This design was run with a modified .lib file in place of the original IHP SG13G2 PDK's. Gate delays, capacitances and power were changed (see the excerpt below), so these are not the results of the original IHP SG13G2. The PDK's .lef, .gds and wire RC files are unchanged.

==> src/rtl/hazard_pkg.sv <==
// +--------------------------------------------------------------------------+
// | hazard_pkg: shared types/constants for the P5 hazard scheduler. Rev 1.0  |
// +--------------------------------------------------------------------------+
`default_nettype none

package hazard_pkg;

  localparam logic [1:0] FWD_GRF = 2'd0;
  localparam logic [1:0] FWD_E   = 2'd1;
  localparam logic [1:0] FWD_M   = 2'd2;
  localparam logic [1:0] FWD_W   = 2'd3;

  localparam logic [1:0] TUSE_NONE = 2'd3;

  typedef enum logic [1:0] {
    MD_NONE = 2'd0,
    MD_MULT = 2'd1,
    MD_DIV  = 2'd2
  } md_kind_e;

  typedef struct packed {
    logic [4:0] wa;
    logic [1:0] tnew;
    logic [4:0] rs;
    logic [4:0] rt;
    md_kind_e   md;
  } sb_entry_t;

  // Moving one stage down the pipe brings the result one cycle closer.
  function automatic sb_entry_t sb_age(input sb_entry_t e);
    sb_entry_t a;
    a = e;
    if (e.tnew != 2'd0) a.tnew = e.tnew - 2'd1;
    return a;
  endfunction

  function automatic logic sb_match(input sb_entry_t x, input logic [4:0] r);
    return (r != 5'd0) && (x.wa == r);
  endfunction

endpackage

`default_nettype wire

==> src/rtl/hazard_fwd_sel.sv <==
// +--------------------------------------------------------------------------+
// | hazard_fwd_sel: priority match of one operand over three slots. Rev 1.0  |
// +--------------------------------------------------------------------------+
`default_nettype none

module hazard_fwd_sel
  import hazard_pkg::*;
#(
  parameter logic [1:0] SEL0 = FWD_E,
  parameter logic [1:0] SEL1 = FWD_M,
  parameter logic [1:0] SEL2 = FWD_W
) (
  input  logic [4:0]      src,
  input  logic [2:0][4:0] wa,
  input  logic [2:0][1:0] tnew,
  output logic [1:0]      sel
);

  // Slot 0 is nearest; later assignments override so slot 0 wins.
  always_comb begin
    sel = FWD_GRF;
    if (src != 5'd0) begin
      if (wa[2] == src && tnew[2] == 2'd0) sel = SEL2;
      if (wa[1] == src && tnew[1] == 2'd0) sel = SEL1;
      if (wa[0] == src && tnew[0] == 2'd0) sel = SEL0;
    end
  end

endmodule

`default_nettype wire

==> src/rtl/hazard_ctrl.sv <==
// +--------------------------------------------------------------------------+
// | hazard_ctrl: P5 stall/forward scheduler; HAZARD_FWD_EN enables bypass.   |
// | Rev 1.0                                                                  |
// +--------------------------------------------------------------------------+
`default_nettype none

module hazard_ctrl
  import hazard_pkg::*;
#(
  parameter int MULT_CYC = 5,
  parameter int DIV_CYC  = 10
) (
  input  logic       clk,
  input  logic       reset,
  input  logic [4:0] D_rs,
  input  logic [4:0] D_rt,
  input  logic [1:0] D_rs_tuse,
  input  logic [1:0] D_rt_tuse,
  input  logic [4:0] D_wa,
  input  logic [1:0] D_tnew,
  input  logic [1:0] D_md_start,
  input  logic       D_md_use,
  output logic       stall,
  output logic       md_busy,
  output logic [1:0] fwd_D_rs,
  output logic [1:0] fwd_D_rt,
  output logic [1:0] fwd_E_rs,
  output logic [1:0] fwd_E_rt,
  output logic [1:0] fwd_M_rt
);

  localparam int CNT_MAX = (MULT_CYC > DIV_CYC) ? MULT_CYC : DIV_CYC;
  localparam int CNT_W   = $clog2(CNT_MAX + 1);

  sb_entry_t        sb_e, sb_m, sb_w;
  sb_entry_t        d_entry;
  logic [CNT_W-1:0] md_cnt;
  logic             data_hzd;
  logic             md_hzd;
  logic             unused_sb;

  // With bypassing, only a result not ready by tuse stalls; without, any hit does.
  function automatic logic src_hazard(input sb_entry_t x, input logic [4:0] r,
                                      input logic [1:0] tuse);
`ifdef HAZARD_FWD_EN
    return (tuse != TUSE_NONE) && sb_match(x, r) && (tuse < x.tnew);
`else
    return (tuse != TUSE_NONE) && sb_match(x, r);
`endif
  endfunction

  assign d_entry = '{wa: D_wa, tnew: D_tnew, rs: D_rs, rt: D_rt,
                     md: md_kind_e'(D_md_start)};

  assign data_hzd = src_hazard(sb_e, D_rs, D_rs_tuse) | src_hazard(sb_m, D_rs, D_rs_tuse) |
                    src_hazard(sb_e, D_rt, D_rt_tuse) | src_hazard(sb_m, D_rt, D_rt_tuse);
  assign md_busy  = (md_cnt != '0);
  assign md_hzd   = D_md_use && (md_busy || sb_e.md != MD_NONE);
  assign stall    = data_hzd | md_hzd;

  always_ff @(posedge clk) begin
    if (!reset) begin
      sb_e   <= '0;
      sb_m   <= '0;
      sb_w   <= '0;
      md_cnt <= '0;
    end else begin
      sb_e <= stall ? '0 : d_entry;
      sb_m <= sb_age(sb_e);
      sb_w <= sb_age(sb_m);
      if (sb_e.md == MD_MULT)     md_cnt <= CNT_W'(MULT_CYC);
      else if (sb_e.md == MD_DIV) md_cnt <= CNT_W'(DIV_CYC);
      else if (md_cnt != '0)      md_cnt <= md_cnt - CNT_W'(1);
    end
  end

`ifdef HAZARD_FWD_EN
  hazard_fwd_sel #(.SEL0(FWD_E), .SEL1(FWD_M), .SEL2(FWD_W)) u_fwd_d_rs (
    .src(D_rs), .wa({sb_w.wa, sb_m.wa, sb_e.wa}),
    .tnew({sb_w.tnew, sb_m.tnew, sb_e.tnew}), .sel(fwd_D_rs));

  hazard_fwd_sel #(.SEL0(FWD_E), .SEL1(FWD_M), .SEL2(FWD_W)) u_fwd_d_rt (
    .src(D_rt), .wa({sb_w.wa, sb_m.wa, sb_e.wa}),
    .tnew({sb_w.tnew, sb_m.tnew, sb_e.tnew}), .sel(fwd_D_rt));

  hazard_fwd_sel #(.SEL0(FWD_M), .SEL1(FWD_W), .SEL2(FWD_GRF)) u_fwd_e_rs (
    .src(sb_e.rs), .wa({5'd0, sb_w.wa, sb_m.wa}),
    .tnew({2'd0, sb_w.tnew, sb_m.tnew}), .sel(fwd_E_rs));

  hazard_fwd_sel #(.SEL0(FWD_M), .SEL1(FWD_W), .SEL2(FWD_GRF)) u_fwd_e_rt (
    .src(sb_e.rt), .wa({5'd0, sb_w.wa, sb_m.wa}),
    .tnew({2'd0, sb_w.tnew, sb_m.tnew}), .sel(fwd_E_rt));

  hazard_fwd_sel #(.SEL0(FWD_W), .SEL1(FWD_GRF), .SEL2(FWD_GRF)) u_fwd_m_rt (
    .src(sb_m.rt), .wa({10'd0, sb_w.wa}),
    .tnew({4'd0, sb_w.tnew}), .sel(fwd_M_rt));
`else
  assign fwd_D_rs = FWD_GRF;
  assign fwd_D_rt = FWD_GRF;
  assign fwd_E_rs = FWD_GRF;
  assign fwd_E_rt = FWD_GRF;
  assign fwd_M_rt = FWD_GRF;
`endif

  assign unused_sb = ^sb_w;

endmodule

`default_nettype wire

==> config.mk <==
export PLATFORM = ihp-sg13g2
export DESIGN_NAME = hazard_ctrl
export DESIGN_NICKNAME = d
export VERILOG_FILES = /design/src/rtl/hazard_pkg.sv /design/src/rtl/hazard_fwd_sel.sv /design/src/rtl/hazard_ctrl.sv
export SDC_FILE = /design/constraint.sdc
export NUM_CORES = 1
export LEC_CHECK = 0
export ABC_AREA = 0
export BUFFER_PORTS_ARGS = -buffer_cell sg13g2_buf_1
export CELL_PAD_IN_SITES_DETAIL_PLACEMENT = 0
export CELL_PAD_IN_SITES_GLOBAL_PLACEMENT = 2
export CORE_MARGIN = 20
export CORE_UTILIZATION = 28
export DETAILED_ROUTE_END_ITERATION = 10
export GPL_ROUTABILITY_DRIVEN = 0
export LIB_FILES = /design/modified/sg13g2_stdcell_typ_1p20V_25C.lib
export PLACE_DENSITY = 0.83
export SLEW_MARGIN = 20
export SYNTH_ARGS = -nofsm -noshare
export SYNTH_HDL_FRONTEND = slang
export SYNTH_SLANG_ARGS = --single-unit
==> constraint.sdc <==
create_clock -name clk -period 1.5 [get_ports clk]
set_input_delay 0.3 -clock clk [delete_from_list [all_inputs] [get_ports clk]]
set_output_delay 0.3 -clock clk [all_outputs]
set_load 0.01 [all_outputs]
==> ihp-sg13g2_excerpts/config.mk <==
# Some lines of ihp-sg13g2/config.mk
# A value set with ?= is a default, which the design's own settings replace.
export DONT_USE_CELLS += \
sg13g2_lgcp_1 \
sg13g2_sighold \
sg13g2_slgcp_1 \
sg13g2_dfrbp_2
export IO_PLACER_V ?= Metal2
export IO_PLACER_H ?= Metal3
export CORE_MARGIN ?= 17.5
export PLACE_DENSITY ?= 0.65
export MIN_ROUTING_LAYER    ?= Metal2
export MAX_ROUTING_LAYER    ?= Metal5
==> ihp-sg13g2_excerpts/tech.lef <==
# Some lines of ihp-sg13g2/lef/sg13g2_tech.lef
LAYER Metal2
  TYPE ROUTING ;
  DIRECTION VERTICAL ;
  PITCH 0.48 ;
  WIDTH 0.20 ;
END Metal2
LAYER Metal3
  TYPE ROUTING ;
  DIRECTION HORIZONTAL ;
  PITCH 0.42 ;
  WIDTH 0.20 ;
END Metal3
LAYER Metal4
  TYPE ROUTING ;
  DIRECTION VERTICAL ;
  PITCH 0.48 ;
  WIDTH 0.20 ;
END Metal4
LAYER Metal5
  TYPE ROUTING ;
  DIRECTION HORIZONTAL ;
  PITCH 0.42 ;
  WIDTH 0.20 ;
END Metal5
# Some lines of ihp-sg13g2/lef/sg13g2_stdcell.lef
SITE CoreSite
  CLASS CORE ;
  SIZE 0.48 BY 3.78 ;
END CoreSite
==> ihp-sg13g2_excerpts/setRC.tcl <==
# Some lines of ihp-sg13g2/setRC.tcl
# Resistance in kohm and capacitance in pF, per um of wire. Final timing uses extracted values instead.
set_layer_rc -layer Metal2 -resistance 2.53519E-03 -capacitance 1.69121E-04
set_layer_rc -layer Metal3 -resistance 1.54329E-03 -capacitance 1.82832E-04
set_layer_rc -layer Metal4 -resistance 6.31424E-04 -capacitance 1.66454E-04
set_layer_rc -layer Metal5 -resistance 6.84051E-04 -capacitance 8.57431E-05
set_wire_rc -signal -resistance 2.07259E-03 -capacitance 1.73072E-04
set_wire_rc -clock -resistance 2.48603E-03 -capacitance 1.44812E-04
==> ihp-sg13g2_excerpts/modified/cells.lib <==
/* Modified .lib (not the original IHP SG13G2 values) */
/* An excerpt, not the whole library; the values are the modified ones that the flow read. It holds,
   for a selection of cell families, the type with the most total area after synthesis of the first
   run. It also covers part of the worst setup path after synthesis of the first run. Some of that
   path's arcs have their delay table, with only the index points near the path's slews and loads.
   Where several tables fit an arc's edges, the slowest sets its delay; tables that set no delay on
   this path are left out. The other tables are samples, cut to their first index points. Everything
   else is left out. */
/* /design/modified/sg13g2_stdcell_typ_1p20V_25C.lib (modified) */
library (sg13g2_stdcell_typ_1p20V_25C) {
  delay_model : table_lookup;
  capacitive_load_unit (1,pf);
  leakage_power_unit : "1pW";
  time_unit : "1ns";
  voltage_unit : "1V";
  nom_voltage : 1.2;
  power_lut_template (POWER_7x7ds1) {
    variable_1 : input_transition_time;
    variable_2 : total_output_net_capacitance;
  }
  lu_table_template (TIMING_DELAY_7x7ds1) {
    variable_1 : input_net_transition;
    variable_2 : total_output_net_capacitance;
  }
  power_lut_template (passive_POWER_7x1ds1) {
    variable_1 : input_transition_time;
  }
  cell (sg13g2_a21oi_1) {
    area : 9.072;
    cell_leakage_power : 84.713;
    pin (Y) {
      direction : "output";
      function : "!((A1*A2)+B1)";
      timing () {
        related_pin : "A1";
        timing_sense : negative_unate;
        timing_type : combinational;
        cell_rise (TIMING_DELAY_7x7ds1) {
          index_1 ("0.0186, 0.0966, 0.174");
          index_2 ("0.001, 0.0234");
          values ( \
            "0.0572304, 0.218018", \
            "0.0886303, 0.257618", \
            "0.105819, 0.290911" \
          );
        }
      }
    }
    pin (A1) {
      direction : "input";
      capacitance : 0.00286322;
      rise_capacitance : 0.00283662;
      fall_capacitance : 0.00288982;
    }
    pin (A2) {
      direction : "input";
      capacitance : 0.00289702;
      rise_capacitance : 0.00294103;
      fall_capacitance : 0.002853;
    }
    pin (B1) {
      direction : "input";
      capacitance : 0.00273438;
      rise_capacitance : 0.00280136;
      fall_capacitance : 0.0026674;
    }
  }
  cell (sg13g2_and2_1) {
    area : 9.072;
    cell_leakage_power : 163.756;
    pin (X) {
      direction : "output";
      function : "(A*B)";
      timing () {
        related_pin : "A";
        timing_sense : positive_unate;
        timing_type : combinational;
        cell_rise (TIMING_DELAY_7x7ds1) {
          index_1 ("0.0186, 0.0966");
          index_2 ("0.001, 0.0234");
          values ( \
            "0.0974573, 0.198571", \
            "0.144776, 0.24732" \
          );
        }
      }
    }
    pin (A) {
      direction : "input";
      capacitance : 0.00231373;
      rise_capacitance : 0.00231538;
      fall_capacitance : 0.00231207;
    }
    pin (B) {
      direction : "input";
      capacitance : 0.00230787;
      rise_capacitance : 0.00235644;
      fall_capacitance : 0.00225929;
    }
  }
  cell (sg13g2_buf_1) {
    area : 7.2576;
    cell_leakage_power : 91.5631;
    pin (X) {
      direction : "output";
      function : "A";
    }
    pin (A) {
      direction : "input";
      capacitance : 0.00269343;
      rise_capacitance : 0.00272835;
      fall_capacitance : 0.00265852;
    }
  }
  cell (sg13g2_buf_4) {
    area : 14.5152;
    pin (X) {
      direction : "output";
      function : "A";
      timing () {
        related_pin : "A";
        timing_sense : positive_unate;
        timing_type : combinational;
        cell_fall (TIMING_DELAY_7x7ds1) {
          index_1 ("0.0966, 0.174");
          index_2 ("0.001, 0.0936");
          values ( \
            "0.111827, 0.184862", \
            "0.139468, 0.21484" \
          );
        }
      }
    }
    pin (A) {
      direction : "input";
      capacitance : 0.00440556;
      rise_capacitance : 0.00459245;
      fall_capacitance : 0.00421868;
    }
  }
  cell (sg13g2_dfrbpq_1) {
    area : 48.9888;
    cell_leakage_power : 709.617;
    pin (Q) {
      direction : "output";
      function : "IQ";
      timing () {
        related_pin : "CLK";
        timing_sense : non_unate;
        timing_type : rising_edge;
        cell_fall (TIMING_DELAY_7x7ds1) {
          index_1 ("0.0186, 0.0966, 0.174");
          index_2 ("0.001, 0.0234");
          values ( \
            "0.234513, 0.317859", \
            "0.291679, 0.375217", \
            "0.330109, 0.413603" \
          );
        }
      }
    }
    pin (CLK) {
      direction : "input";
      capacitance : 0.00271429;
      rise_capacitance : 0.00290996;
      fall_capacitance : 0.002486;
      internal_power () {
        rise_power (passive_POWER_7x1ds1) {
          index_1 ("0.0186, 0.0966, 0.174");
          values ( \
            "0.00894791, 0.00863501, 0.00865639" \
          );
        }
      }
    }
    pin (D) {
      direction : "input";
      capacitance : 0.00139123;
      rise_capacitance : 0.00138134;
      fall_capacitance : 0.00140113;
    }
    pin (RESET_B) {
      direction : "input";
      capacitance : 0.00498493;
      rise_capacitance : 0.00499466;
      fall_capacitance : 0.00497681;
    }
    ff (IQ,IQN) {
      clear : "RESET_B'";
      clocked_on : "CLK";
      next_state : "D";
    }
  }
  cell (sg13g2_nand2_1) {
    area : 7.2576;
    cell_leakage_power : 115.369;
    pin (Y) {
      direction : "output";
      function : "!(A*B)";
    }
    pin (A) {
      direction : "input";
      capacitance : 0.00331882;
      rise_capacitance : 0.00336679;
      fall_capacitance : 0.00327085;
    }
    pin (B) {
      direction : "input";
      capacitance : 0.00342484;
      rise_capacitance : 0.00356043;
      fall_capacitance : 0.00328923;
    }
  }
  cell (sg13g2_nand2b_2) {
    area : 14.5152;
    pin (Y) {
      direction : "output";
      function : "!(!A_N*B)";
      timing () {
        related_pin : "B";
        timing_sense : negative_unate;
        timing_type : combinational;
        cell_fall (TIMING_DELAY_7x7ds1) {
          index_1 ("0.0966, 0.174");
          index_2 ("0.001, 0.0468, 0.078");
          values ( \
            "0.0747645, 0.262379, 0.366291", \
            "0.0927748, 0.317633, 0.427872" \
          );
        }
      }
    }
    pin (A_N) {
      direction : "input";
      capacitance : 0.00252963;
      rise_capacitance : 0.0025669;
      fall_capacitance : 0.00249237;
    }
    pin (B) {
      direction : "input";
      capacitance : 0.00645801;
      rise_capacitance : 0.00656464;
      fall_capacitance : 0.00635138;
    }
  }
  cell (sg13g2_nor3_2) {
    area : 16.3296;
    cell_leakage_power : 191.281;
    pin (Y) {
      direction : "output";
      function : "!(A+B+C)";
      timing () {
        related_pin : "B";
        timing_sense : negative_unate;
        timing_type : combinational;
        cell_rise (TIMING_DELAY_7x7ds1) {
          index_1 ("0.0186, 0.0966");
          index_2 ("0.001, 0.0468, 0.078");
          values ( \
            "0.0666384, 0.277477, 0.418844", \
            "0.0919209, 0.307443, 0.449368" \
          );
        }
      }
      internal_power () {
        related_pin : "C";
        rise_power (POWER_7x7ds1) {
          index_1 ("0.0186, 0.0966, 0.174");
          index_2 ("0.001, 0.0468, 0.078");
          values ( \
            "0.00460967, 0.00522703, 0.00520907", \
            "0.00446877, 0.00486945, 0.00490449", \
            "0.00468294, 0.00472273, 0.00500759" \
          );
        }
      }
    }
    pin (A) {
      direction : "input";
      capacitance : 0.00593248;
      rise_capacitance : 0.00586473;
      fall_capacitance : 0.00600023;
    }
    pin (B) {
      direction : "input";
      capacitance : 0.00592435;
      rise_capacitance : 0.00592265;
      fall_capacitance : 0.00592604;
    }
    pin (C) {
      direction : "input";
      capacitance : 0.00573901;
      rise_capacitance : 0.00591544;
      fall_capacitance : 0.00556256;
    }
  }
  cell (sg13g2_o21ai_1) {
    area : 9.072;
    cell_leakage_power : 149.435;
    pin (Y) {
      direction : "output";
      function : "!((A1+A2)*B1)";
      timing () {
        related_pin : "B1";
        timing_sense : negative_unate;
        timing_type : combinational;
        when : "(!A1 * A2)";
        cell_fall (TIMING_DELAY_7x7ds1) {
          index_1 ("0.0966, 0.174");
          index_2 ("0.001, 0.0234");
          values ( \
            "0.087755, 0.281988", \
            "0.10663, 0.339705" \
          );
        }
      }
    }
    pin (A1) {
      direction : "input";
      capacitance : 0.00343898;
      rise_capacitance : 0.00353346;
      fall_capacitance : 0.0033445;
    }
    pin (A2) {
      direction : "input";
      capacitance : 0.00340741;
      rise_capacitance : 0.00359809;
      fall_capacitance : 0.00321673;
    }
    pin (B1) {
      direction : "input";
      capacitance : 0.00327382;
      rise_capacitance : 0.00336561;
      fall_capacitance : 0.00318203;
    }
  }
  cell (sg13g2_or2_1) {
    area : 9.072;
    cell_leakage_power : 88.4691;
    pin (X) {
      direction : "output";
      function : "(A+B)";
      timing () {
        related_pin : "B";
        timing_sense : positive_unate;
        timing_type : combinational;
        cell_fall (TIMING_DELAY_7x7ds1) {
          index_1 ("0.0186, 0.0966, 0.174");
          index_2 ("0.001, 0.0234");
          values ( \
            "0.0834358, 0.146271", \
            "0.114438, 0.178112", \
            "0.136426, 0.20157" \
          );
        }
      }
    }
    pin (A) {
      direction : "input";
      capacitance : 0.0025675;
      rise_capacitance : 0.00255767;
      fall_capacitance : 0.00257732;
    }
    pin (B) {
      direction : "input";
      capacitance : 0.002389;
      rise_capacitance : 0.00244292;
      fall_capacitance : 0.00233508;
    }
  }
  cell (sg13g2_tiehi) {
    area : 7.2576;
    cell_leakage_power : 65.034;
    pin (L_HI) {
      direction : "output";
      function : "1";
    }
  }
  cell (sg13g2_xor2_1) {
    area : 14.5152;
    cell_leakage_power : 295.707;
    pin (X) {
      direction : "output";
      function : "(A^B)";
      timing () {
        related_pin : "A";
        timing_sense : non_unate;
        timing_type : combinational;
        cell_rise (TIMING_DELAY_7x7ds1) {
          index_1 ("0.0186, 0.0966");
          index_2 ("0.001, 0.0234");
          values ( \
            "0.0710587, 0.230707", \
            "0.105681, 0.270758" \
          );
        }
      }
      internal_power () {
        related_pin : "B";
        rise_power (POWER_7x7ds1) {
          index_1 ("0.0186, 0.0966");
          index_2 ("0.001, 0.0234, 0.039");
          values ( \
            "0.00638253, 0.00600645, 0.00581203", \
            "0.00575661, 0.00570675, 0.00558112" \
          );
        }
      }
    }
    pin (A) {
      direction : "input";
      capacitance : 0.00723904;
      rise_capacitance : 0.0073252;
      fall_capacitance : 0.00715287;
    }
    pin (B) {
      direction : "input";
      capacitance : 0.00647087;
      rise_capacitance : 0.00657313;
      fall_capacitance : 0.00636861;
    }
  }
}
# results with the modified .lib
### Word level (Yosys, flattened, before mapping)

Index checks and enable logic that the tools add are counted.
W data, S select, Z words.

* register bits: 16
* bits of input ports: 26
* output and inout port bits: 12
* logic and storage cells: 40

* add/subtract/negate cells: 1
* equality and inequality tests: 8
* multiplexer cells: 3
* bitwise operators: 5
* reductions and logical operators: 18

Operators with widths (number)
* $eq A5 B5 Y1: 4
* $reduce_bool A5 Y1: 2
* $logic_and A1 B1 Y1: 9
* $mux W4: 2
* $ne A2 B2 Y1 const B: 2
* $or A1 B1 Y1: 4
* $reduce_bool A2 Y1: 2
* $reduce_bool A4 Y1: 1
* $reduce_or A2 Y1: 2
* $sub A4 B1 Y4 const B: 1
* $mux W3: 1
* $reduce_bool A3 Y1: 1
* $eq A2 B1 Y1 const B: 1
* $eq A2 B2 Y1 const B: 1
* $logic_or A1 B1 Y1: 1
* $not A1 Y1: 1

### Depth between registers and ports, before layout

Gate-level depths: netlist of the first run.

* depth after elaboration: 8
* gate-level depth with buffers: 6
* depth with buffers taken out: 5

### Least setup slack after synthesis of the first run

No wires, ideal clock.

* path kind: register to output
* start: register md_cnt[0]
* end: output port stall
* arrival time: 1.171 ns
* data required time: 1.200 ns
* slack: 0.029 ns
* stages on the path, launching flop included: 7
* path buffers: 1
* cell sequence: dfrbpq_1 > nor3_2 > nand2b_2 > o21ai_1 > o21ai_1 > buf_4 > or2_1

* longest elaborated chain between the ends: 4

RTL lines
* from (decl): line hazard_ctrl.sv:37 `logic [CNT_W-1:0] md_cnt;`
* from (signal assigned): line hazard_ctrl.sv:71 `if (sb_e.md == MD_MULT) md_cnt <= CNT_W'(MULT_CYC);`
* from (signal assigned): line hazard_ctrl.sv:72 `else if (sb_e.md == MD_DIV) md_cnt <= CNT_W'(DIV_CYC);`
* from (signal assigned): line hazard_ctrl.sv:73 `else if (md_cnt != '0) md_cnt <= md_cnt - CNT_W'(1);`
* $reduce_bool A4 Y1: line hazard_ctrl.sv:57 `assign md_busy = (md_cnt != '0);`
* via md_busy: line hazard_ctrl.sv:24 `output logic md_busy,`
* $logic_or A1 B1 Y1: line hazard_ctrl.sv:58 `assign md_hzd = D_md_use && (md_busy || sb_e.md != MD_NONE);`
* $logic_and A1 B1 Y1: line hazard_ctrl.sv:58
* $or A1 B1 Y1: line hazard_ctrl.sv:59 `assign stall = data_hzd | md_hzd;`
* to (decl): line hazard_ctrl.sv:23 `output logic stall,`

The timed path passes the listed nets, and every way through them passes these cells.

### Worst setup path in the final report of the first run

* start: register sb_m[15] (netlist bit)
* end: output port stall

* longest elaborated chain between the ends: 7
* elaborated cells between the ends (all ways): 10
* those cells by class: 2 x eq/ne; 4 x bitwise; 4 x reduce/logical

RTL lines
* from (decl): line hazard_ctrl.sv:35 `sb_entry_t sb_e, sb_m, sb_w;`
* from (signal assigned): line hazard_ctrl.sv:69 `sb_m <= sb_age(sb_e);`
* $eq A5 B5 Y1: line hazard_pkg.sv:38 `return (r != 5'd0) && (x.wa == r);`
* $logic_and A1 B1 Y1: line hazard_pkg.sv:38
* $logic_and A1 B1 Y1: line hazard_ctrl.sv:48 `return (tuse != TUSE_NONE) && sb_match(x, r);`
* $or A1 B1 Y1 (2 in series): line hazard_ctrl.sv:55 `assign data_hzd = src_hazard(sb_e, D_rs, D_rs_tuse) | src_hazard(sb_m, D_rs, D_rs_tuse) |`
* $or A1 B1 Y1 (*): line hazard_ctrl.sv:56 `src_hazard(sb_e, D_rt, D_rt_tuse) | src_hazard(sb_m, D_rt, D_rt_tuse);`
* $or A1 B1 Y1 (*): line hazard_ctrl.sv:59

Every way passes the cells marked *; elsewhere a longest branch is shown, timed or not.

### Use of the excerpt's cells after synthesis of the first run

Instances and area
* dfrbpq_1: number 16, total area 783.8 um^2
* xor2_1: number 16, total area 232.2 um^2
* nor3_2: number 8, total area 130.6 um^2
* buf_1: number 11, total area 79.8 um^2
* and2_1: number 8, total area 72.6 um^2
* nand2_1: number 9, total area 65.3 um^2
* o21ai_1: number 7, total area 63.5 um^2
* buf_4: number 2, total area 29.0 um^2
* a21oi_1: number 3, total area 27.2 um^2
* or2_1: number 2, total area 18.1 um^2
* nand2b_2: number 1, total area 14.5 um^2
* tiehi: number 1, total area 7.3 um^2
* types not in the excerpt (11): number 25, total area 255.8 um^2
* total: number 109, total area 1779.9 um^2

### Cell delays on the worst setup path before layout of the first run

No wires, ideal clock.

* path kind: register to output
* clock arrival at the launching flip-flop: 0.0000 ns

Arcs
* dfrbpq_1: pins CLK -> Q, edges rise -> fall, slew at the input 0.0000 ns, load 0.0173 pF, cell delay 0.2814 ns, arrival at the output 0.2814 ns
* nor3_2: pins B -> Y, edges fall -> rise, slew at the input 0.0929 ns, load 0.0101 pF, cell delay 0.1335 ns, arrival at the output 0.4149 ns
* nand2b_2: pins B -> Y, edges rise -> fall, slew at the input 0.1088 ns, load 0.0191 pF, cell delay 0.1540 ns, arrival at the output 0.5689 ns
* o21ai_1: pins A1 -> Y, edges fall -> rise, slew at the input 0.1256 ns, load 0.0034 pF, cell delay 0.2046 ns, arrival at the output 0.7735 ns
* o21ai_1: pins B1 -> Y, edges rise -> fall, slew at the input 0.1353 ns, load 0.0042 pF, cell delay 0.1279 ns, arrival at the output 0.9014 ns
* buf_4: pins A -> X, edges fall -> fall, slew at the input 0.0976 ns, load 0.0438 pF, cell delay 0.1460 ns, arrival at the output 1.0473 ns
* or2_1: pins B -> X, edges fall -> fall, slew at the input 0.0553 ns, load 0.0100 pF, cell delay 0.1234 ns, arrival at the output 1.1708 ns

* arrival time: 1.1708 ns
* data required time: 1.2000 ns
* slack: 0.0292 ns

# results with the modified .lib
==> impl_results.md, run 1 <==
* Status: complete, but fails checks
* Violated checks: negative setup slack
* Uppermost layer routed: Metal4
* Wire length per cell at between 15 and 20 µm
* Worst Path Buf+Inv at 2
* Startpoint types: register
* Total Routing Usage GR at 0.03332
* RSZ-0062 raised after global routing: true
* Slew margin rel. at 0.8926
* Clock Latency Late Sink at between 0.2 and 0.25 ns
* Metal2 wire length at around 2.0 mm
* Top Family by Delay on Critical Path: simple AND/OR/NAND/NOR gates
* Starting Density at 0.2973
* Routed wl Metal4 at 48 µm
* Core Box Area at between 5000 and 6000 µm²
* Hold crit path type: input pin to register
* Number of global-route vias before repair at 784
* Chip height at 119.7 µm
* Crit Path Class: register to output port
* First-pass GRT wire length at 5.047 mm
* Placement Rows at 20
* Avg Cell Area, Syn at 16.33 µm²
* Fin crit share at 1.179
* Routed WL at 3.369 mm
* DR WL Metal3 at between 1 and 1.5 mm
* Die Wd at 119.7 µm
* Ports at 38
* TritonCTS clock tree: done
* Clock Tree Root: buf_4
* Slowest Stage Delay on Critical Path at between 0.2 and 0.3 ns
* Die area at 14340 µm²
* Inst Count DP at 163
* FILL cells at approximately 400
* Crit-path slowest cell: dfrbpq_2
* Main flop type after synthesis: dfrbpq_1
* DR vias/cell at 4.535
* Worst-path clk slew at 0.04 ns
* Ordered list of cells on the worst path: xor2_1 > nor3_1 > nand3_1 > a221oi_1 > buf_2 > or2_1 > buf_2
* Pwr Total at 0.9455 mW
* DRT iter0 DRCs at 54
* Worst Path Required at 1.20 ns
* Initial antenna violation count at 0
* Max VDD drop at 0.001896 V
* Synth unique cells at 23
* Dpl cell area at 2161 µm²
* Utilization after layout at 0.3858
* YS warnings at 1
* Vias at 771
* Final worst-path setup slack at -0.2683 ns
* Synth Cell Area at around 1800 µm²
* Grt ovf at 0
* Sequential area share after synthesis at 0.4404
* Crit. End Element: output port
* Port Buffers at 25
* CP most frequent cell: buf_2
* Fin nets at 198
* Post-DRT Antenna Nets at 0
* N_diodes at 0
* Final non-filler cell total at between 150 and 200
* Max_cap viols at 0
* Total iterations of the first detailed-routing run at 4
* Max-fanout violation count at 0
* Highest clock rate at 0.5655 GHz
* # Taps at 0
* Tmin final at around 1.8 ns
* CTS Buffer Depth at 2
* Share of cells above drive strength 1 at 0.1647
* Post-route cell area at roughly 2300 µm²
* CP arrival at 1.47 ns
* Clk sinks at 16
* Critical path peak fanout at 2
* # DRC at 0
* CTS H-tree lvls at 2
* Cells after synthesis at roughly 110
* CTS buffer count at 5
* Final Hold Viols at 0
* Layout Skew at 0.003296 ns
* Static leakage at about 270 nW
* Yosys reg bits at 16
* Layout overhead on the synthesized area at 29.77%
* Largest net degree at the start of global routing at 9
* Final Max Slew Viols at 0
* Final setup violating endpoints at 8
* Worst slew pin tran at 0.2693 ns
* Dpl hpwl at 2.950 mm
* Pwr dens at 409.4 nW/µm²
* Dpl ws at -0.2634 ns
placed cells by master, fill, tap and decap left out, drive strengths merged, types with 4 or more instances in the layout:
cell type and instances:
o21ai 7, nor2b 5, and2 8, dfrbpq 16, tiehi 16, tielo 10, xor2 16, nand2 9
buf 50, xnor2 4, nor3 12
through the flow:
stage	setup TNS [ns]	hold slack, ns
floorplan	0	0.4356
global placement	-1.751	0.5160
detailed placement	-2.018	0.5029
CTS	-1.269	0.2986
global route	-1.216	0.3012
finish	-0.3892	0.3065
report_power, final:
group	switching [mW]	total [mW]	internal [mW]
sequential	0.0242	0.549	0.524
clock	0.0873	0.159	0.0717
combinational	0.145	0.238	0.0930
total	0.256	0.946	0.689
worst paths after layout:
check	start	to	slack, ns	cells past startpoint
max	sb_m[15]	stall	-0.27	7
min	D_md_start[1]	sb_e[1]	0.31	3
max reg2reg	sb_m[15]	sb_e[16]	-0.02	8
min reg2reg	sb_e[14]	sb_m[14]	0.47	1
flip-flops by register name, indices dropped and copies added, names as in the netlist:
| name | cells |
|---|---|
| sb_e | 7 |
| sb_m | 5 |
| md_cnt | 4 |
cells by family after synthesis:
logic type,Yosys count,share of synthesized area
xor+xnor,20,0.1631
simple gates,46,0.2620
flops,16,0.4404
compound gates,12,0.06522
other cells,2,0.008155
buf+inv,13,0.06116
cell usage after synthesis, drive strengths merged, types with 3 or more instances:
library cell	n	area, µm²
nand2	9	65.32
a21oi	3	27.22
nor2	3	21.77
and2	8	72.58
nor2b	5	45.36
nand2b	3	32.66
buf	13	108.9
dfrbpq	16	783.8
nor3	12	166.9
xor2	16	232.2
o21ai	7	63.50
xnor2	4	58.06
worst register-to-register path, stage by stage (launching register included):
cell and delay [ns]:
dfrbpq_2 0.29, xor2_1 0.13, nor3_1 0.13, nand3_1 0.15, a221oi_1 0.24, buf_2 0.16
buf_1 0.10, buf_8 0.11, nor3_2 0.04
cell type report:
type | count | area (µm²) | area share
clock buffer | 5 | 72.58 | 0.03142
multi-input combinational | 78 | 887.2 | 0.3841
sequential | 16 | 792.9 | 0.3433
tie | 26 | 188.7 | 0.08170
timing repair buffer | 45 | 368.3 | 0.1595
metal layers:
| layer | global-route usage | vias up |
|---|---|---|
| Metal5 | 0 | - |
| Metal4 | 0 | 0 |
| Metal3 | 0.04631 | 11 |
| Metal2 | 0.09312 | 302 |
| Metal1 | - | 458 |
timing repair:
action                                  in CTS  in global routing
resized for setup                            4                 11
hold buffers                                 0                  0
endpoints found under the setup margin       8                  8
pin swaps                                    2                  4
setup buffers                                1                  1
No activity file was read; power rests on OpenSTA's default activity.
==> run 2, diff against run 1 <==
Settings changed: BUFFER_PORTS_ARGS -buffer_cell sg13g2_buf_1 to not set, CORE_UTILIZATION 28 to 38, DONT_BUFFER_PORTS set to 1, PLACE_DENSITY 0.83 to 0.87.
Clock period 1.5 ns to 1.9 ns, I/O delays scaled along.
# results with the modified .lib
==> run 2 against run 1 <==
Net effect: the run now ends clean; worst setup slack improved by 0.41 ns; worst hold slack worse by 0.031 ns; routed wire length down 8.1%; count of clock-buffer cells in the layout unchanged; combinational power fell by 41%; global-route usage up 0.55 points; cell area shrank 14%; cell count shrank 21%; sequential cell count is the same; core utilization grew 6.7 points; sequential share of layout area up 6.0 points; register-to-register slack gained 0.36 ns; largest power group unchanged.
==> impl_results.md, run 2 (same netlist as run 1, synthesis figures left out) <==
* Status: finished clean
* Fin crit share at 0.9267
* Largest register FFs at 7
* Utilization after layout at 0.4528
* Reg2reg path depth at 7
* Max VDD drop at 0.002099 V
* Die Wd at 108.4 µm
* # DRC at 0
* Placement Rows at 17
* Share of cells above drive strength 1 at 0.1940
* Port Buffers at 0
* TritonCTS clock tree: done
* Final non-filler cell total at roughly 130
* Uppermost layer routed: Metal4
* Chip height at 108.4 µm
* Die area at 11760 µm²
* Crit-path slowest cell: dfrbpq_2
* Number of global-route vias before repair at between 700 and 800
* Final Max Slew Viols at 0
* Dpl cell area at 1867 µm²
* Final Hold Viols at 0
* Crit Path Class: register to output port
* Ports at 38
* Initial antenna violation count at 0
* Reg with most FFs: sb_e
* Static leakage at about 180 nW
* Pwr Total at 0.6792 mW
* Routed wl Metal4 at ~12 µm
* Total negative slack at 0 ns
* N_diodes at 0
* Top Registers: sb_e: 7 flops, sb_m: 5 flops, md_cnt: 4 flops
* Total iterations of the first detailed-routing run at 2
* Final worst-path setup slack at 0.1393 ns
* Pwr dens at 342.5 nW/µm²
* Startpoint types: register
* DRT iter0 DRCs at 22
* Dpl hpwl at around 2.6 mm
* Grt ovf at 0
* Layout Skew at 0.004800 ns
* Post-DRT Antenna Nets at 0
* Max-fanout violation count at 0
* Hold depth at 1
* Inst Count DP at 123
* Slowest Stage Delay on Critical Path at between 0.3 and 0.4 ns
* Starting Density at 0.4064
* CTS Buffer Depth at 2
* Area taken by multi-input logic gates at between 800 and 900 µm²
* Crit. End Element: output port
* Vias at between 600 and 700
* CTS H-tree lvls at 2
* Worst Path Required at 1.52 ns
* Slew margin rel. at 0.9127
* Tmin final at 1.761 ns
* Clock Tree Root: buf_2
* Total Routing Usage GR at 0.03877
* First-pass GRT wire length at 4.896 mm
* Largest net degree at the start of global routing at 17
* Max_cap viols at 0
* CP arrival at between 1 and 1.5 ns
* Most frequent cells in the layout: xor2_1, tiehi, tielo
* Routed WL at 3.097 mm
* Fin nets at roughly 160
* Highest clock rate at 0.5680 GHz
* Register area at about 800 µm²
* Metal2 wire length at 1.626 mm
* Dpl ws at between 0.2 and 0.25 ns
* Wire length per cell at 23.11 µm
* DR WL Metal3 at 1.458 mm
* Worst reg2reg startpoint: sb_m[15]
* DR vias/cell at roughly 5
* Worst slew pin tran at 0.2188 ns
* Layout overhead on the synthesized area at 11.42%
* Min-delay src: reset
* Critical path peak fanout at 2
* Core Box Area at 4380 µm²
* Hold crit path type: input pin to register
* Final setup violating endpoints at 0
* FILL cells at 272
* Worst-path clk slew at ~0.050 ns
* Clk sinks at 16
* Hold slack at between 0.2 and 0.3 ns
* CTS buffer count at 5
* # Taps at 0
* Ordered list of cells on the worst path: xor2_1 > nor3_2 > nand3_1 > a221oi_1 > buf_2 > or2_1
* Post-route cell area at about 2000 µm²
* Clock Latency Late Sink at 0.21 ns
* Setup crit start: sb_m[15]
## run 2: cell types whose count changed in the layout (fill, tap and decap cells not counted)
cell / change
buf_1: -31
buf_2: +2
buf_4: -5
buf_8: -2
dfrbpq_1: -4
dfrbpq_2: +4
nor3_1: +1
nor3_2: -1
## run 2: power breakdown
| part | total (mW) | internal [mW] | switching [mW] |
|---|---|---|---|
| sequential | 0.440 | 0.415 | 0.0245 |
| combinational | 0.141 | 0.0567 | 0.0842 |
| clock | 0.0984 | 0.0305 | 0.0677 |
| total | 0.679 | 0.503 | 0.176 |
## run 2: per-layer routing
metal | vias up | GRT usage
Metal5 | - | 0
Metal4 | 0 | 0
Metal3 | 6 | 0.06599
Metal2 | 291 | 0.09223
Metal1 | 385 | -
## run 2: what timing repair did
| item | CTS | global route |
|---|---|---|
| setup endpoints to repair | 1 | 1 |
| cloned | 0 | 0 |
| setup buffers | 1 | 5 |
| hold buffers | 0 | 0 |
| gates resized for setup | 0 | 10 |
| pin swaps | 1 | 4 |
## run 2: critical path: cells and delay by family (launching register included)
family | cells | cell delay (ns)
and+or+nand+nor | 3 | 0.36
AOI/OAI and AO/OA | 1 | 0.21
buffers and inverters | 1 | 0.15
DFF | 1 | 0.31
xor gates and xnor gates | 1 | 0.14
## run 2: worst paths after layout
path                                  end  slack [ns]
worst min-delay path            md_cnt[0]        0.28
worst min register to register   sb_m[15]        0.47
worst max register to register    sb_e[0]        0.34
worst max-delay path                stall        0.14
## run 2: layout make-up
class,count,share of cell area
Multi-Input combinational cell,78,0.4437
Clock buffer,5,0.02287
Sequential cell,16,0.4035
Tie cell,26,0.09515
Timing Repair Buffer,9,0.03477
==> run 3, diff against run 2 <==
Settings changed: ABC_AREA 0 to 1, CORE_UTILIZATION 38 to 36, PLACE_DENSITY 0.87 to 0.86.
# results with the modified .lib
==> run 3 against run 2 <==
Net effect: clock power increased by 31%; combinational power grew 28%; clock skew shrank 0.0013 ns; critical path depth shrank 1; first-iteration DRC count increased by 91%; sequential cell count unchanged; non-clock buffer count rose by 6; die area grew 2.8%.
==> impl_results.md, run 3 <==
* Max VDD drop at around 0.0021 V
* Setup crit start: md_cnt[0]
* Crit Path Class: register to output port
* N_diodes at 0
* Placement Rows at 17
* R2R Path End: md_cnt[2]
* Reg2reg path depth at 16
* Core Box Area at 4473 µm²
* Total Routing Usage GR at 0.03877
* Routed wl Metal4 at 55 µm
* Critical path peak fanout at 8
* # DRC at 0
* Fin crit share at 0.9749
* Max-fanout violation count at 0
* Logic pwr share at 0.242
* Clock Tree Root: buf_4
* Final non-filler cell total at 158
* YS warnings at 1
* Die Wd at approximately 110 µm
* DRT iter0 DRCs at 42
* Hold Buf Count CTS at 0
* Area leader, netlist: dfrbpq_1
* Global-route track usage on Metal2 at 0.09163
* Initial antenna violation count at 0
* Hold crit path type: input pin to register
* Status: finished clean
* Chip height at ~110 µm
* Max_cap viols at 0
* Synth unique cells at 23
* CP arrival at ~1.5 ns
* Post-DRT Antenna Nets at 0
* Clock Latency Late Sink at between 0.2 and 0.25 ns
* R2r setup slk at 0.12 ns
* Cells after synthesis at 125
* Pint at 0.5422 mW
* Vias at 756
* Final Max Slew Viols at 0
* Worst slew pin tran at around 0.23 ns
* Final setup violating endpoints at 0
* Grt Metal4 use at 0
* RSZ-0062 raised after global routing: true
* CTS H-tree lvls at 2
* Synth Cell Area at 1762 µm²
* Grt ovf at 0
* Worst reg2reg startpoint: md_cnt[0]
* Static leakage at 177.1 nW
* Main flop type after synthesis: dfrbpq_1
* Yosys top cell area share at 0.4449
* Die area at 12090 µm²
* TritonCTS clock tree: done
* DR vias/cell at 4.785
* Slowest Stage Delay on Critical Path at roughly 0.29 ns
* Top Family by Delay on Critical Path: simple AND/OR/NAND/NOR gates
* Top Registers: sb_e: 7 flops, sb_m: 5 flops, md_cnt: 4 flops
* Share of cells above drive strength 1 at 0.06329
* Starting Density at 0.3939
* Layout overhead on the synthesized area at 15.76%
* Final Hold Viols at 0
* Metal3 Use GR at 0.06647
* Ports at 38
* Most frequent cells in the layout: nor2_1, tiehi, nor3_1, dfrbpq_1, buf_1
* Routed WL at 3.162 mm
* Worst Path Buf+Inv at 0
* Port Buffers at 0
* Sequential area share after synthesis at 0.4449
* Crit. End Element: output port
* Pwr dens at 364.8 nW/µm²
* Largest register FFs at 7
* Hold depth at 2
* Fin nets at 186
* Sequential share of power at 0.585
* Wire length per cell at about 20 µm
* Worst Path Required at 1.52 ns
* Inst Count DP at 141
* Min-delay src: D_wa[3]
* Largest net degree at the start of global routing at 9
* Number of global-route vias before repair at ~800
* Ordered list of cells on the worst path: nor2_2 > nand3_1 > o21ai_1 > nor2b_2 > nand2_2
* CTS Buffer Depth at 2
* Worst-path clk slew at 0.04 ns
* Hold Path End: sb_e[17]
* CTS buffer count at 5
* Tmin final at around 1.9 ns
* # Taps at 0
* Clk pwr share at 0.173
* Slew margin rel. at 0.9095
* Dpl hpwl at 2.621 mm
* Busiest grt layer: Metal2
* Top cells by count, synth: dfrbpq_1, nor2_1, nor3_1
* Sw Ratio at 0.2710
* Total iterations of the first detailed-routing run at 4
* Crit-path slowest cell: dfrbpq_2
* Utilization after layout at 0.4560
* Area contributors post-synth: dfrbpq_1, nor3_1, xnor2_1
* Clk sinks at 16
* Reg with most FFs: sb_e
* Avg Cell Area, Syn at 14.09 µm²
* DR WL Metal3 at 1.508 mm
* First-pass GRT wire length at 4.982 mm
* Highest clock rate at 0.5399 GHz
* Layout Skew at approximately 0.0035 ns
* Startpoint types: register
* Metal2 wire length at 1.598 mm
* Yosys reg bits at 16
* Switching pwr at between 0.2 and 0.25 mW
[run 3: cell count changes in the layout (fill, tap and decap cells not counted), sizes merged, moves of 3 or more]
cell	change
nor2	+14
and2	-8
inv	+15
xnor2	+5
nor3	+3
buf	+6
nor2b	+5
o21ai	-6
xor2	-7
[run 3: routing by layer]
metal	part of all wire	vias up
Metal1	-	429
Metal2	0.51	311
Metal3	0.48	16
Metal4	0.017	0
Metal5	0	-
[run 3: stage by stage]
| stage | worst slack, ns | hold WS [ns] | TNS, ns | total power [mW] | area [µm²] |
|---|---|---|---|---|---|
| finish | 0.04764 | 0.2956 | 0 | 0.7440 | 2039 |
| detailed placement | 0.2988 | 0.4486 | 0 | 0.5761 | 1878 |
| floorplan | 0.3221 | 0.4257 | 0 | 0.5463 | 1936 |
| CTS | 0.05419 | 0.2922 | 0 | 0.7070 | 1950 |
| global route | -0.08005 | 0.2840 | -0.1442 | 0.7929 | 2039 |
| global placement | 0.3345 | 0.4407 | 0 | 0.5705 | 1878 |
[run 3: worst reg2reg max path, stage delays in order, from the launching register on]
cell and delay [ns]:
dfrbpq_2 0.29, nor2_2 0.10, buf_1 0.11, buf_1 0.08
buf_1 0.07, buf_1 0.08, buf_1 0.07, buf_1 0.07
buf_1 0.08, buf_1 0.08, buf_1 0.07, buf_1 0.08
buf_1 0.08, nand2_1 0.10, nor2_1 0.08, nor3_1 0.05
nor3_1 0.09
[run 3: repair_timing]
action                                  in CTS  in global routing
endpoints found under the setup margin       0                  1
resized for setup                            0                  1
setup buffers                                0                 12
[run 3: area by class of cell]
cell class | count | area, µm²
clock buffers | 5 | 72.58
fillers | 292 | 2433
flip-flops and latches | 16 | 785.6
tie cells | 26 | 188.7
inverters | 15 | 83.46
repair buffers | 15 | 108.9
multi-input cells | 81 | 800.2
[run 3: worst max path at each step]
| stage | to | slack (ns) | cells after the start |
|---|---|---|---|
| final | stall | 0.05 | 5 |
| after global placement | stall | 0.33 | 5 |
| after detailed placement | stall | 0.30 | 5 |
| after global routing | stall | -0.08 | 5 |
| after floorplan | stall | 0.32 | 5 |
| after CTS | stall | 0.05 | 5 |
[run 3: kinds of logic after synthesis]
logic type      count (synthesis)  share of synthesized area
other cells                     2                   0.008239
compound gates                  6                    0.03396
xor+xnor                       18                     0.1483
simple gates                   57                     0.2719
flops                          16                     0.4449
buf+inv                        26                    0.09269
[run 3: power groups by stage]
stage	logic [mW]	clock network [mW]	registers, mW
after floorplan	0.111	0	0.435
after detailed placement	0.137	0	0.439
after global routing	0.207	0.147	0.439
final	0.180	0.129	0.436
after global placement	0.132	0	0.439
after CTS	0.138	0.135	0.435
